### config.mk
export PLATFORM = asap7
export DESIGN_NAME = tx_lane_sched
export DESIGN_NICKNAME = d
export VERILOG_FILES = /design/src/rtl/tx_lane_sched.sv
export SDC_FILE = /design/constraint.sdc
export NUM_CORES = 1
export LEC_CHECK = 0
export ABC_AREA = 1
export BUFFER_PORTS_ARGS = -buffer_cell BUFx2_ASAP7_75t_R
export CELL_PAD_IN_SITES_DETAIL_PLACEMENT = 0
export CELL_PAD_IN_SITES_GLOBAL_PLACEMENT = 1
export CORE_ASPECT_RATIO = 1.5
export CORE_UTILIZATION = 39
export CORNER = BC
export CTS_BUF_LIST = BUFx2_ASAP7_75t_R
export DETAILED_ROUTE_END_ITERATION = 7
export HOLD_SLACK_MARGIN = 6.0
export PLACE_DENSITY_LB_ADDON = 0.08
export SLEW_MARGIN = 30
export SYNTH_ARGS = -nofsm -noshare
export SYNTH_HDL_FRONTEND = slang
export SYNTH_SLANG_ARGS = --single-unit
### constraint.sdc
# times in ps, capacitances in fF
create_clock -name clk_4f -period 340 [get_ports clk_4f]
set_input_delay 17 -clock clk_4f [delete_from_list [all_inputs] [get_ports clk_4f]]
set_output_delay 17 -clock clk_4f [all_outputs]
set_load 1 [all_outputs]
### src/rtl/tx_lane_sched.sv
// tx_lane_sched: four-lane byte scheduler feeding a parallel-to-serial stage.
// After reset it sends SYNC_LEN COM characters, then grants one requesting lane
// per cycle round-robin, with IDL fill when nothing is pending or the link is idle.
// Optional feature: define TX_LANE_SCHED_PRIO_EN to make lane 0 strict priority.
module tx_lane_sched #(
  parameter int unsigned SYNC_LEN = 4,
  parameter logic [7:0]  COM_BYTE = 8'hBC,
  parameter logic [7:0]  IDL_BYTE = 8'h7C
) (
  input  logic       clk_4f,
  input  logic       reset,
  input  logic       IDLE,
  input  logic       valid_in0,
  input  logic       valid_in1,
  input  logic       valid_in2,
  input  logic       valid_in3,
  input  logic [7:0] in0,
  input  logic [7:0] in1,
  input  logic [7:0] in2,
  input  logic [7:0] in3,
  output logic       ready0,
  output logic       ready1,
  output logic       ready2,
  output logic       ready3,
  output logic [7:0] data_out,
  output logic       valid_out,
  output logic       k_out,
  output logic [1:0] lane_out,
  output logic [1:0] state_out
);

  localparam logic [1:0] StRst    = 2'b00;
  localparam logic [1:0] StSync   = 2'b01;
  localparam logic [1:0] StActive = 2'b10;
  localparam logic [1:0] StHold   = 2'b11;

  // Last count value of the SYNC phase (counter starts at 0 on entry).
  localparam logic [3:0] SyncLast = 4'(SYNC_LEN - 1);

  logic [1:0] state_q, state_d;
  logic [1:0] rr_ptr_q, rr_ptr_d;
  logic [3:0] sync_cnt_q, sync_cnt_d;
  logic [7:0] data_q, data_d;
  logic       valid_q, valid_d;
  logic       k_q, k_d;
  logic [1:0] lane_q, lane_d;

  logic [3:0] valid_vec;
  logic       gnt_any;
  logic [1:0] gnt_idx;
  logic [1:0] gnt_ptr_next;
  logic [7:0] gnt_data;
  logic       gnt_en;
  logic [3:0] ready_vec;

  assign valid_vec = {valid_in3, valid_in2, valid_in1, valid_in0};

  // Pick the first requesting lane starting at the round-robin pointer.
  always_comb begin
    logic [1:0] idx;
    gnt_any = 1'b0;
    gnt_idx = 2'd0;
    idx     = 2'd0;
    for (int k = 0; k < 4; k++) begin
      idx = rr_ptr_q + 2'(k);
      if (!gnt_any && valid_vec[idx]) begin
        gnt_any = 1'b1;
        gnt_idx = idx;
      end
    end
`ifdef TX_LANE_SCHED_PRIO_EN
    if (valid_in0) begin
      gnt_any = 1'b1;
      gnt_idx = 2'd0;
    end
`endif
  end

  // Pointer after a grant; a priority grant to lane 0 leaves it in place.
  always_comb begin
`ifdef TX_LANE_SCHED_PRIO_EN
    gnt_ptr_next = (gnt_idx == 2'd0) ? rr_ptr_q : gnt_idx + 2'd1;
`else
    gnt_ptr_next = gnt_idx + 2'd1;
`endif
  end

  // Data mux for the granted lane.
  always_comb begin
    gnt_data = in0;
    case (gnt_idx)
      2'd0:    gnt_data = in0;
      2'd1:    gnt_data = in1;
      2'd2:    gnt_data = in2;
      default: gnt_data = in3;
    endcase
  end

  // Combinational one-hot grant; only in ACTIVE, never under IDLE or reset.
  always_comb begin
    gnt_en    = (state_q == StActive) && !IDLE && !reset && gnt_any;
    ready_vec = 4'b0000;
    if (gnt_en) begin
      ready_vec = 4'b0001 << gnt_idx;
    end
  end

  assign ready0 = ready_vec[0];
  assign ready1 = ready_vec[1];
  assign ready2 = ready_vec[2];
  assign ready3 = ready_vec[3];

  // Next-state and next-output computation for the scheduler FSM.
  always_comb begin
    state_d    = state_q;
    rr_ptr_d   = rr_ptr_q;
    sync_cnt_d = sync_cnt_q;
    data_d     = data_q;
    valid_d    = 1'b0;
    k_d        = 1'b0;
    lane_d     = lane_q;
    case (state_q)
      StRst: begin
        state_d    = StSync;
        sync_cnt_d = 4'd0;
        data_d     = COM_BYTE;
        k_d        = 1'b1;
      end
      StSync: begin
        data_d = COM_BYTE;
        k_d    = 1'b1;
        if (sync_cnt_q == SyncLast) begin
          // IDLE is deliberately ignored here; HOLD is only reachable from ACTIVE.
          state_d = StActive;
          data_d  = IDL_BYTE;
        end else begin
          sync_cnt_d = sync_cnt_q + 4'd1;
        end
      end
      StActive: begin
        if (IDLE) begin
          state_d = StHold;
          data_d  = IDL_BYTE;
          k_d     = 1'b1;
        end else if (gnt_any) begin
          data_d   = gnt_data;
          valid_d  = 1'b1;
          lane_d   = gnt_idx;
          rr_ptr_d = gnt_ptr_next;
        end else begin
          data_d = IDL_BYTE;
          k_d    = 1'b1;
        end
      end
      default: begin
        data_d = IDL_BYTE;
        k_d    = 1'b1;
        if (!IDLE) begin
          state_d = StActive;
        end
      end
    endcase
  end

  // State and output registers with synchronous reset.
  always_ff @(posedge clk_4f) begin
    if (reset) begin
      state_q    <= StRst;
      rr_ptr_q   <= 2'd0;
      sync_cnt_q <= 4'd0;
      data_q     <= 8'h00;
      valid_q    <= 1'b0;
      k_q        <= 1'b0;
      lane_q     <= 2'd0;
    end else begin
      state_q    <= state_d;
      rr_ptr_q   <= rr_ptr_d;
      sync_cnt_q <= sync_cnt_d;
      data_q     <= data_d;
      valid_q    <= valid_d;
      k_q        <= k_d;
      lane_q     <= lane_d;
    end
  end

  assign data_out  = data_q;
  assign valid_out = valid_q;
  assign k_out     = k_q;
  assign lane_out  = lane_q;
  assign state_out = state_q;

endmodule

==> run_results.csv, run 1 <==
group,metric,value,unit
run_status,run_status,"completed",
finish,nets,319,
critical_path,critical_path.most_common_cell,"NAND2x1_ASAP7_75t_R",
routing,drc,0,
timing,max_freq,3.067,GHz
place,placement.io_buffers,56,
critical_path,cp.required,323,ps
yosys,synthTopCellsByCount,"44 x INVx1_ASAP7_75t_R, 29 x NAND2x1_ASAP7_75t_R, 20 x DFFHQNx1_ASAP7_75t_R, 19 x NOR2x1_ASAP7_75t_R, 19 x OAI21x1_ASAP7_75t_R",
power,fin_total_pwr,0.0001973,W
critical_path,cp.arrival,309,ps
routing,route.detailed.vias_per_inst,5.325,
routing,detailroute.via_count,1837,
critical_path,critical_path_s_largest_stage_delay,42,ps
job,max_cap_violations,0,
finish,drive_above_1_share,0.3907,
cts,latest_clock_arrival_within_the_worst_skew_pair,36,ps
yosys,post_synthesis_cell_area,21.86,µm²
global_routing,pin_count_of_the_biggest_net_entering_global_routing,13,
yosys,post-synth-top-area-fraction,0.2668,
floorplan,core_area,53.89,µm²
floorplan,rows,33,
routing,drt-wirelength-per-cell,1.403,µm
critical_path,timing_worst_setup_path_type,"flop to output pin",
cts,cts_buffers,3,
timing,fin_setup_tns,0,ps
cts,cts.sink_count,20,
critical_path,cpLargestDelayFamily,"simple AND/OR/NAND/NOR gates",
yosys,synth.most_common_cell,"INVx1_ASAP7_75t_R",
routing,wirelength,484,µm
floorplan,dieWidth,8.112,µm
critical_path,timing.critical_path.to_type,"output pin",
finish,diodes,0,
global_routing,globalRoute.totalOverflow,0,
critical_path,critical_path.slowest_cell,"DFFHQNx1_ASAP7_75t_R",
routing,ant_nets,0,
routing,drt-pass1-iter-count,2,
routing,drt_iter0_markers,27,
power,leakage,17.56,nW
critical_path,path_max_fanout,12,
hold_path,hp-class,"input port to flop",
floorplan,start_util,0.4056,
global_routing,gr-usage-all-layers,0.07023,
cts,clock_tree.htree_level_count,1,
timing,unrepaired_setup_endpoints_after_global_routing,"false",
finish,final.fill_count,339,
timing,setup_viol,0,
yosys,number_of_instances_in_the_synthesized_netlist,194,
yosys,synth_ff_type,"DFFHQNx1_ASAP7_75t_R",
place,globalplace.congestion,0.5205,
critical_path,critPathBufInv,4,
yosys,synth.top_cells.by_area,"DFFHQNx1_ASAP7_75t_R 27%, NAND2x1_ASAP7_75t_R 12%, OAI21x1_ASAP7_75t_R 10%",
finish,multi_input_comb_area,13.38,µm²
yosys,synth_async_sr_flop_share,0,
yosys,synth_seq_cells,20,
timing,slew_headroom,0.7953,
yosys,net_count_of_the_mapped_netlist,233,
yosys,post_synth.cell_area_avg,0.1127,µm²
cts,cts_tree,"built",
timing,timing_worst_slew_pin_value,65.49,ps
yosys,yosys_warn_count,1,
global_routing,grt_pass1_vias,1930,
routing,wire_length_on_m2,143,µm
cts,max-clock-path-buffers,2,
timing,timing.clock.skew,4.359,ps
cts,cts_root_buf,"BUFx2_ASAP7_75t_R",
power,peakVddDrop,1675,µV
timing,finalWorstPathRequiredPeriod,326.0,ps
timing,final_min_period_over_clock_period,0.9589,
timing,report.final.hold_viol_count,0,
yosys,ys_seq_area_frac,0.2668,
floorplan,io-pin-count,57,
power,power.density_cell_area,6590,nW/µm²
routing,m3WireLength,272,µm
yosys,yosysTopAreaCell,"DFFHQNx1_ASAP7_75t_R",
timing,timing_max_transition_violations_final,0,
global_routing,grt_first_pass_wirelength,800,µm
yosys,synth_cell_type_count,25,
cts,clk_transition_reported_paths,29,ps
place,place.detailed.hpwl,427.6,µm
routing,detailroute.wirelength.m4,26,µm
finish,area_overhead_vs_synth,36.96,%
floorplan,die-area,90.59,µm²
floorplan,dieHeight,11.17,µm
critical_path,worstPathCellList,"BUFx3 -> NAND2x1 -> OAI21x1 -> NAND2x1 -> NAND2x1 -> INVx1 -> AND2x2 -> OAI21x1 -> BUFx3 -> NAND2x2 -> NOR2x1 -> BUFx2",
critical_path,setup.worst_path.start_class,"flop",
finish,sequential_cell_area,5.832,µm²
-- flip-flops by register name, indices dropped and copies added (netlist names) --
signal,count
data_out,8
sync_cnt_q,4
lane_out,2
rr_ptr_q,2
state_out,2
k_out,1
valid_out,1
-- path summary, 6_finish.rpt --
| check | from | endpoint | slack (ps) | depth (start not counted) |
|---|---|---|---|---|
| max | rr_ptr_q[0] | ready2 | 14 | 12 |
| min | in3[7] | data_out[7] | 6 | 5 |
| max reg2reg | rr_ptr_q[0] | data_out[0] | 18 | 16 |
| min reg2reg | lane_out[1] | lane_out[1] | 47 | 2 |
-- worst reg2reg max path, stage by stage, from the launching register on --
cell and delay (ps):
DFFHQNx1_ASAP7_75t_R 43, BUFx3_ASAP7_75t_R 27, NAND2x1_ASAP7_75t_R 11, NAND2x1_ASAP7_75t_R 19, NAND2x1_ASAP7_75t_R 14, NAND2x1_ASAP7_75t_R 23, INVx1_ASAP7_75t_R 19, AND2x2_ASAP7_75t_R 20
OAI21x1_ASAP7_75t_R 23, BUFx3_ASAP7_75t_R 27, NAND2x2_ASAP7_75t_R 15, INVx2_ASAP7_75t_R 17, AOI22x1_ASAP7_75t_R 9, BUFx2_ASAP7_75t_R 16, AOI21x1_ASAP7_75t_R 8, BUFx2_ASAP7_75t_R 14
BUFx2_ASAP7_75t_R 12
-- power by group --
part	internal (W)	leakage [nW]	switching (W)	total (W)
clock network	0.0000137	0.179	0.0000295	0.0000432
logic	0.0000289	14.2	0.0000339	0.0000628
registers	0.0000896	3.19	0.00000160	0.0000912
-- final cells by class --
cell class | count | area share
timing repair buffer | 85 | 0.2124
multi-input combinational | 123 | 0.4471
inverter | 47 | 0.07160
clock inverter | 1 | 0.002435
tap | 66 | 0.06430
clock buffer | 3 | 0.007306
sequential | 20 | 0.1948
-- cells in the final DEF, fill, tap and decap left out, types with 3 or more instances in the layout --
master / n
INVx2_ASAP7_75t_R: 3
AOI21x1_ASAP7_75t_R: 12
AND2x2_ASAP7_75t_R: 4
AO22x1_ASAP7_75t_R: 3
OAI21x1_ASAP7_75t_R: 19
NOR2x1_ASAP7_75t_R: 19
NAND2x1_ASAP7_75t_R: 29
AO21x1_ASAP7_75t_R: 3
BUFx2_ASAP7_75t_R: 81
NAND2x2_ASAP7_75t_R: 3
INVx1_ASAP7_75t_R: 43
NOR3x1_ASAP7_75t_R: 3
AO32x1_ASAP7_75t_R: 4
DFFHQNx1_ASAP7_75t_R: 20
AOI22x1_ASAP7_75t_R: 3
NAND3x1_ASAP7_75t_R: 6
AND3x1_ASAP7_75t_R: 5
BUFx3_ASAP7_75t_R: 6
OA21x2_ASAP7_75t_R: 3
-- stage by stage --
step / hold slack, ps / utilization / setup WS (ps) / std cells / cell area (µm²)
detailed placement: 33.11 / 0.5092 / 27.54 / 313 / 27.44
finish: 6.293 / 0.5555 / 13.96 / 345 / 29.93
CTS: 6.486 / 0.5476 / 3.005 / 341 / 29.51
global route: 7.006 / 0.5555 / 1.593 / 345 / 29.93
global placement: 32.99 / 0.5092 / 31.60 / 313 / 27.44
floorplan: 19.14 / - / 70.73 / 194 / 21.86
-- per-layer routing --
metal / vias up / GRT usage / share of wire
M1: 778 / - / -
M2: 949 / 0.1094 / 0.30
M3: 73 / 0.1693 / 0.56
M4: 37 / 0.01900 / 0.054
M5: 0 / 0.04186 / 0.087
M6: 0 / 0 / 0
M7: - / 0 / 0
-- kinds of logic (layout without fill, tap and decap cells) --
group,Yosys count,count (layout),share of synthesized area
AOI/OAI and AO/OA,49,49,0.2615
xor gates and xnor gates,4,4,0.03002
buffers and inverters,51,136,0.1207
DFF,20,20,0.2668
and+or+nand+nor,70,70,0.3209
-- timing repair --
action | in CTS | in global routing
resized for setup | 0 | 1
endpoints found under the setup margin | 2 | 3
hold buffers | 22 | 0
endpoints found under the hold margin | 8 | 0
pin swaps | 1 | 1
setup buffers | 2 | 4
No activity file was read; power rests on OpenSTA's default activity.
==> inputs of run 2 (changes only) <==
- CELL_PAD_IN_SITES_DETAIL_PLACEMENT: 0 -> 1
==> run 2 against run 1 <==
Compared with the run above: combinational power rose by 2%; critical path depth did not move; power rose by 0.91%; global-route usage rose by 0.61 points; sequential share of layout area fell by 0.057 points; via count fell by 0.27%; die area did not move; clock-buffer cell count did not move; hold slack improved by 0.18 ps; wire length rose by 8.7%; register-to-register slack improved by 3 ps.
==> run_results.csv, run 2 (synthesis results as in run 1) <==
group,metric,value,unit
run_status,run_status,"completed",
finish,mostFrequentLayoutCells,"81 x BUFx2_ASAP7_75t_R, 43 x INVx1_ASAP7_75t_R, 29 x NAND2x1_ASAP7_75t_R, 20 x DFFHQNx1_ASAP7_75t_R",
routing,drc,0,
critical_path,path_max_fanout,12,
critical_path,timing_worst_setup_path_type,"flop to output pin",
timing,timing_max_transition_violations_final,0,
cts,cts_buffers,3,
cts,cts_tree,"built",
global_routing,globalRoute.totalOverflow,0,
power,power.density_cell_area,6631,nW/µm²
job,max_cap_violations,0,
timing,unrepaired_setup_endpoints_after_global_routing,"false",
timing,fin_setup_tns,0,ps
timing,report.final.hold_viol_count,0,
global_routing,grt_first_pass_wirelength,872,µm
cts,clk_transition_reported_paths,29,ps
critical_path,timing.critical_path.to_type,"output pin",
finish,drive_above_1_share,0.3929,
floorplan,start_util,0.4056,
routing,detailroute.via_count,1832,
cts,cts.sink_count,20,
timing,timing_worst_slew_pin_value,66.95,ps
timing,finalWorstPathRequiredPeriod,321.9,ps
timing,setup_viol,0,
floorplan,dieWidth,8.112,µm
finish,nets,320,
finish,final_common_cell,"BUFx2_ASAP7_75t_R",
routing,drt-pass1-iter-count,2,
finish,area_overhead_vs_synth,37.36,%
finish,max_ffs_per_register,8,
hold_path,hp-class,"input port to flop",
floorplan,die-area,90.59,µm²
place,place.detailed.hpwl,448,µm
routing,route.detailed.vias_per_inst,5.295,
floorplan,core_area,53.89,µm²
hold_path,min_delay_path_depth,5,
critical_path,reg2regPathDepth,16,
routing,wirelength,526,µm
power,leakage,17.62,nW
global_routing,gr-usage-all-layers,0.07637,
timing,final_min_period_over_clock_period,0.9468,
cts,max-clock-path-buffers,2,
critical_path,setup.worst_path.start_class,"flop",
critical_path,cp.required,323,ps
timing,timing.clock.skew,4.269,ps
finish,diodes,0,
place,globalplace.congestion,0.5205,
critical_path,cp.arrival,305,ps
routing,drt_iter0_markers,13,
power,peakVddDrop,1493,µV
timing,slew_headroom,0.7908,
cts,latest_clock_arrival_within_the_worst_skew_pair,36,ps
global_routing,pin_count_of_the_biggest_net_entering_global_routing,13,
cts,cts_root_buf,"BUFx2_ASAP7_75t_R",
power,fin_total_pwr,0.0001991,W
finish,final.fill_count,452,
place,placement.io_buffers,56,
global_routing,grt_pass1_vias,2019,
floorplan,rows,33,
timing,max_freq,3.106,GHz
routing,ant_nets,0,
cts,clock_tree.htree_level_count,1,
floorplan,dieHeight,11.17,µm
floorplan,io-pin-count,57,
routing,drt-wirelength-per-cell,1.520,µm
## run 2: cell types whose count changed in the layout (fill, tap and decap cells not counted), sizes merged
cell  previous run  this run
BUF             88        89
## run 2: path summary, 6_finish.rpt
| kind | startpoint | endpoint | slack (ps) |
|---|---|---|---|
| max | rr_ptr_q[0] | ready2 | 18 |
| min | in3[7] | data_out[7] | 6 |
| max reg2reg | rr_ptr_q[0] | data_out[0] | 21 |
| min reg2reg | lane_out[1] | lane_out[1] | 47 |
## run 2: where the power goes
| part | internal, W | switching [W] |
|---|---|---|
| logic | 0.0000295 | 0.0000346 |
| clock network | 0.0000137 | 0.0000299 |
| registers | 0.0000897 | 0.00000160 |
## run 2: repair_timing
item                                    in CTS  in global routing
endpoints found under the setup margin       2                  2
gates resized for setup                      0                  1
pin swaps                                    1                  1
setup buffers                                2                  5
hold endpoints to repair                     8                  0
hold buffers                                22                  0
## run 2: final cells by class
class | count | area [µm²] | share of cell area
sequential | 20 | 5.832 | 0.1943
inverter | 47 | 2.143 | 0.07139
tap | 66 | 1.925 | 0.06411
timing repair buffer | 86 | 6.444 | 0.2147
clock buffer | 3 | 0.2187 | 0.007285
multi-input combinational | 123 | 13.38 | 0.4458
clock inverter | 1 | 0.07290 | 0.002428
## run 2: worst max-delay path, cell delays in order (launching register included)
cell and delay, ps:
DFFHQNx1_ASAP7_75t_R 42, BUFx3_ASAP7_75t_R 27, NAND2x1_ASAP7_75t_R 17, OAI21x1_ASAP7_75t_R 14
NAND2x1_ASAP7_75t_R 19, NAND2x1_ASAP7_75t_R 20, INVx1_ASAP7_75t_R 20, AND2x2_ASAP7_75t_R 18
OAI21x1_ASAP7_75t_R 15, BUFx3_ASAP7_75t_R 24, NAND2x2_ASAP7_75t_R 19, NOR2x1_ASAP7_75t_R 13
BUFx2_ASAP7_75t_R 17
## run 2: routing by layer
layer / wire length [µm] / global-route usage / vias to the layer above
M1: - / - / 779
M2: 159 / 0.1217 / 938
M3: 298 / 0.1847 / 76
M4: 22 / 0.01765 / 39
M5: 45 / 0.04472 / 0
M6: 0 / 0 / 0
M7: 0 / 0 / -
## run 2: per-stage QoR
| stage | instances | hold WS (ps) | instance area [µm²] | util | worst slack (ps) |
|---|---|---|---|---|---|
| 5_1_grt | 346 | 6.983 | 30.02 | 0.5571 | 5.173 |
| 2_1_floorplan | 194 | 19.14 | 21.86 | - | 70.73 |
| 6_report | 346 | 6.469 | 30.02 | 0.5571 | 18.09 |
| 3_3_place_gp | 313 | 32.99 | 27.44 | 0.5092 | 31.60 |
| 4_1_cts | 341 | 6.119 | 29.51 | 0.5476 | 1.508 |
| 3_5_place_dp | 313 | 33.20 | 27.44 | 0.5092 | 25.37 |
==> inputs of run 3 (changes only) <==
- BUFFER_PORTS_ARGS: -buffer_cell BUFx2_ASAP7_75t_R -> -buffer_cell BUFx4_ASAP7_75t_R
- CORE_ASPECT_RATIO: 1.5 -> unset
==> run 3 against run 2 <==
Compared with the run above: clock power shrank 7.6%; hold slack improved by 1.1 ps; setup slack got worse by 1.9 ps; first-iteration DRC count shrank 38%; clock-buffer cell count unchanged; critical path depth unchanged; sequential share of layout area fell by 0.10 points; die area fell by 0.69%; fmax shrank 0.57%; design area up 0.53%; sequential power is essentially flat.
==> run_results.csv, run 3 (synthesis results as in run 1) <==
group,metric,value,unit
timing,max_freq,3.089,GHz
place,globalplace.congestion,0.5350,
cts,clk_transition_reported_paths,26,ps
floorplan,rows,27,
cts,cts_root_buf,"BUFx2_ASAP7_75t_R",
timing,timing.clock.skew,2.110,ps
floorplan,core_area,54.33,µm²
routing,ant_nets,0,
finish,diodes,0,
routing,drt-wirelength-per-cell,1.553,µm
cts,cts_buffers,3,
cts,cts_tree,"built",
critical_path,path_max_fanout,12,
finish,postLayoutCoreUtil,0.5556,
power,internal-power,0.0001354,W
critical_path,crit_path_start,"rr_ptr_q[0]",
routing,detailroute.via_count,1793,
floorplan,io-pin-count,57,
timing,setup_ws,16.23,ps
critical_path,crit-reg2reg-capture,"data_out[1]",
power,leakage,18.64,nW
place,placement.io_buffers,56,
power,power.density_cell_area,6570,nW/µm²
power,pwr-share-seq,0.460,
place,dp_slack,35.10,ps
power,switching_share,0.3173,
critical_path,cp.required,323,ps
power,share_clk_of_total_power,0.203,
place,dpl.cell_count,302,
timing,timing_worst_slew_pin_value,61.76,ps
cts,clock_tree.htree_level_count,1,
global_routing,pin_count_of_the_biggest_net_entering_global_routing,13,
global_routing,grt_first_pass_wirelength,828,µm
routing,route.detailed.vias_per_inst,5.603,
routing,detailroute.wirelength.m4,35,µm
timing,final_min_period_over_clock_period,0.9523,
routing,drt_iter0_markers,8,
finish,post_layout_nonfiller_instances,320,
floorplan,dieHeight,9.485,µm
finish,final_common_cell,"BUFx4_ASAP7_75t_R",
timing,fin_setup_tns,0,ps
critical_path,setup.worst_path.start_class,"flop",
floorplan,die-area,89.97,µm²
critical_path,timing_worst_setup_path_type,"flop to output pin",
finish,nets,307,
finish,drive_above_1_share,0.3571,
power,switchingPower,0.00006293,W
global_routing,gr-usage-all-layers,0.07219,
cts,max-clock-path-buffers,2,
timing,unrepaired_setup_endpoints_after_global_routing,"false",
finish,area_overhead_vs_synth,38.09,%
finish,mostFrequentLayoutCells,"56 x BUFx4_ASAP7_75t_R, 44 x INVx1_ASAP7_75t_R, 29 x NAND2x1_ASAP7_75t_R, 20 x DFFHQNx1_ASAP7_75t_R",
critical_path,cp.arrival,307,ps
cts,latest_clock_arrival_within_the_worst_skew_pair,34,ps
place,place.detailed.hpwl,420.8,µm
cts,cts.repair.resized,0,
critical_path,r2r_start,"rr_ptr_q[0]",
floorplan,dieWidth,9.485,µm
global_routing,globalRoute.totalOverflow,0,
critical_path,setup.reg_to_reg.worst_slack,28,ps
global_routing,grt_pass1_vias,1905,
finish,final.fill_count,432,
run_status,run_status,"completed",
routing,drc,0,
routing,wirelength,497,µm
critical_path,endpoint,"ready2",
routing,wire_length_on_m2,191,µm
power,peakVddDrop,1620,µV
critical_path,reg2regPathDepth,15,
critical_path,timing.critical_path.to_type,"output pin",
finish,max_ffs_per_register,8,
floorplan,start_util,0.4023,
power,pwr-share-comb,0.337,
hold_path,hp-class,"input port to flop",
routing,m3WireLength,233,µm
job,max_cap_violations,0,
timing,report.final.hold_viol_count,0,
cts,cts.sink_count,20,
timing,finalWorstPathRequiredPeriod,323.8,ps
timing,setup_viol,0,
timing,slew_headroom,0.8070,
timing,timing_max_transition_violations_final,0,
routing,drt-pass1-iter-count,3,
[run 3: worst min-delay path by stage]
stage                     slack, ps  cells past startpoint   start           to
after floorplan                  19                      2  in2[0]  data_out[0]
after global placement           35                      2   reset  data_out[3]
after detailed placement         35                      2   reset  data_out[3]
after CTS                         7                      3   reset  data_out[5]
after global routing              7                      3   reset  data_out[5]
final                             8                      3   reset  data_out[5]
[run 3: final cells by class]
cell class                      count  area (µm²)  area share
Inverter                           47       2.129     0.07053
Tap cell                           54       1.575     0.05217
Sequential cell                    20       5.832      0.1932
Clock buffer                        3      0.2187    0.007246
Multi-Input combinational cell    123       13.38      0.4435
Timing Repair Buffer               73       7.042      0.2333
[run 3: critical path, stage by stage (launching register included)]
cell                  delay [ps]
DFFHQNx1_ASAP7_75t_R          42
BUFx3_ASAP7_75t_R             27
NAND2x1_ASAP7_75t_R           17
OAI21x1_ASAP7_75t_R           14
NAND2x1_ASAP7_75t_R           19
NAND2x1_ASAP7_75t_R           20
INVx1_ASAP7_75t_R             20
AND2x2_ASAP7_75t_R            18
OAI21x1_ASAP7_75t_R           18
BUFx3_ASAP7_75t_R             25
NAND2x2_ASAP7_75t_R           18
NOR2x1_ASAP7_75t_R            11
BUFx4_ASAP7_75t_R             21
[run 3: stage by stage]
| step | area (µm²) | total power (W) | hold WS [ps] |
|---|---|---|---|
| after global placement | 28.81 | 0.0001567 | 35.07 |
| final | 30.18 | 0.0001983 | 7.552 |
| after global routing | 30.18 | 0.0002047 | 7.108 |
| after CTS | 30.18 | 0.0001999 | 6.841 |
| after detailed placement | 28.81 | 0.0001571 | 34.92 |
| after floorplan | 21.86 | 0.0001335 | 19.14 |
[run 3: timing repair]
action / 4_1_cts / 5_1_grt
hold buffers: 11 / 0
endpoints found under the setup margin: 2 / 0
setup buffers: 4 / 0
hold endpoints to repair: 8 / 0
[run 3: power groups by stage]
stage	combinational (W)	clock, W	sequential, W
2_1_floorplan	0.0000391	0	0.0000944
3_3_place_gp	0.0000621	0	0.0000946
3_5_place_dp	0.0000624	0	0.0000946
4_1_cts	0.0000673	0.0000414	0.0000912
5_1_grt	0.0000701	0.0000432	0.0000914
6_report	0.0000668	0.0000403	0.0000912
[run 3: routing by layer]
layer / GRT usage / vias up / part of all wire
M5: 0.03023 / 2 / 0.074
M3: 0.1491 / 85 / 0.47
M4: 0.02067 / 44 / 0.070
M7: 0 / - / 0
M2: 0.1500 / 910 / 0.38
M6: 0 / 0 / 0
M1: - / 752 / -
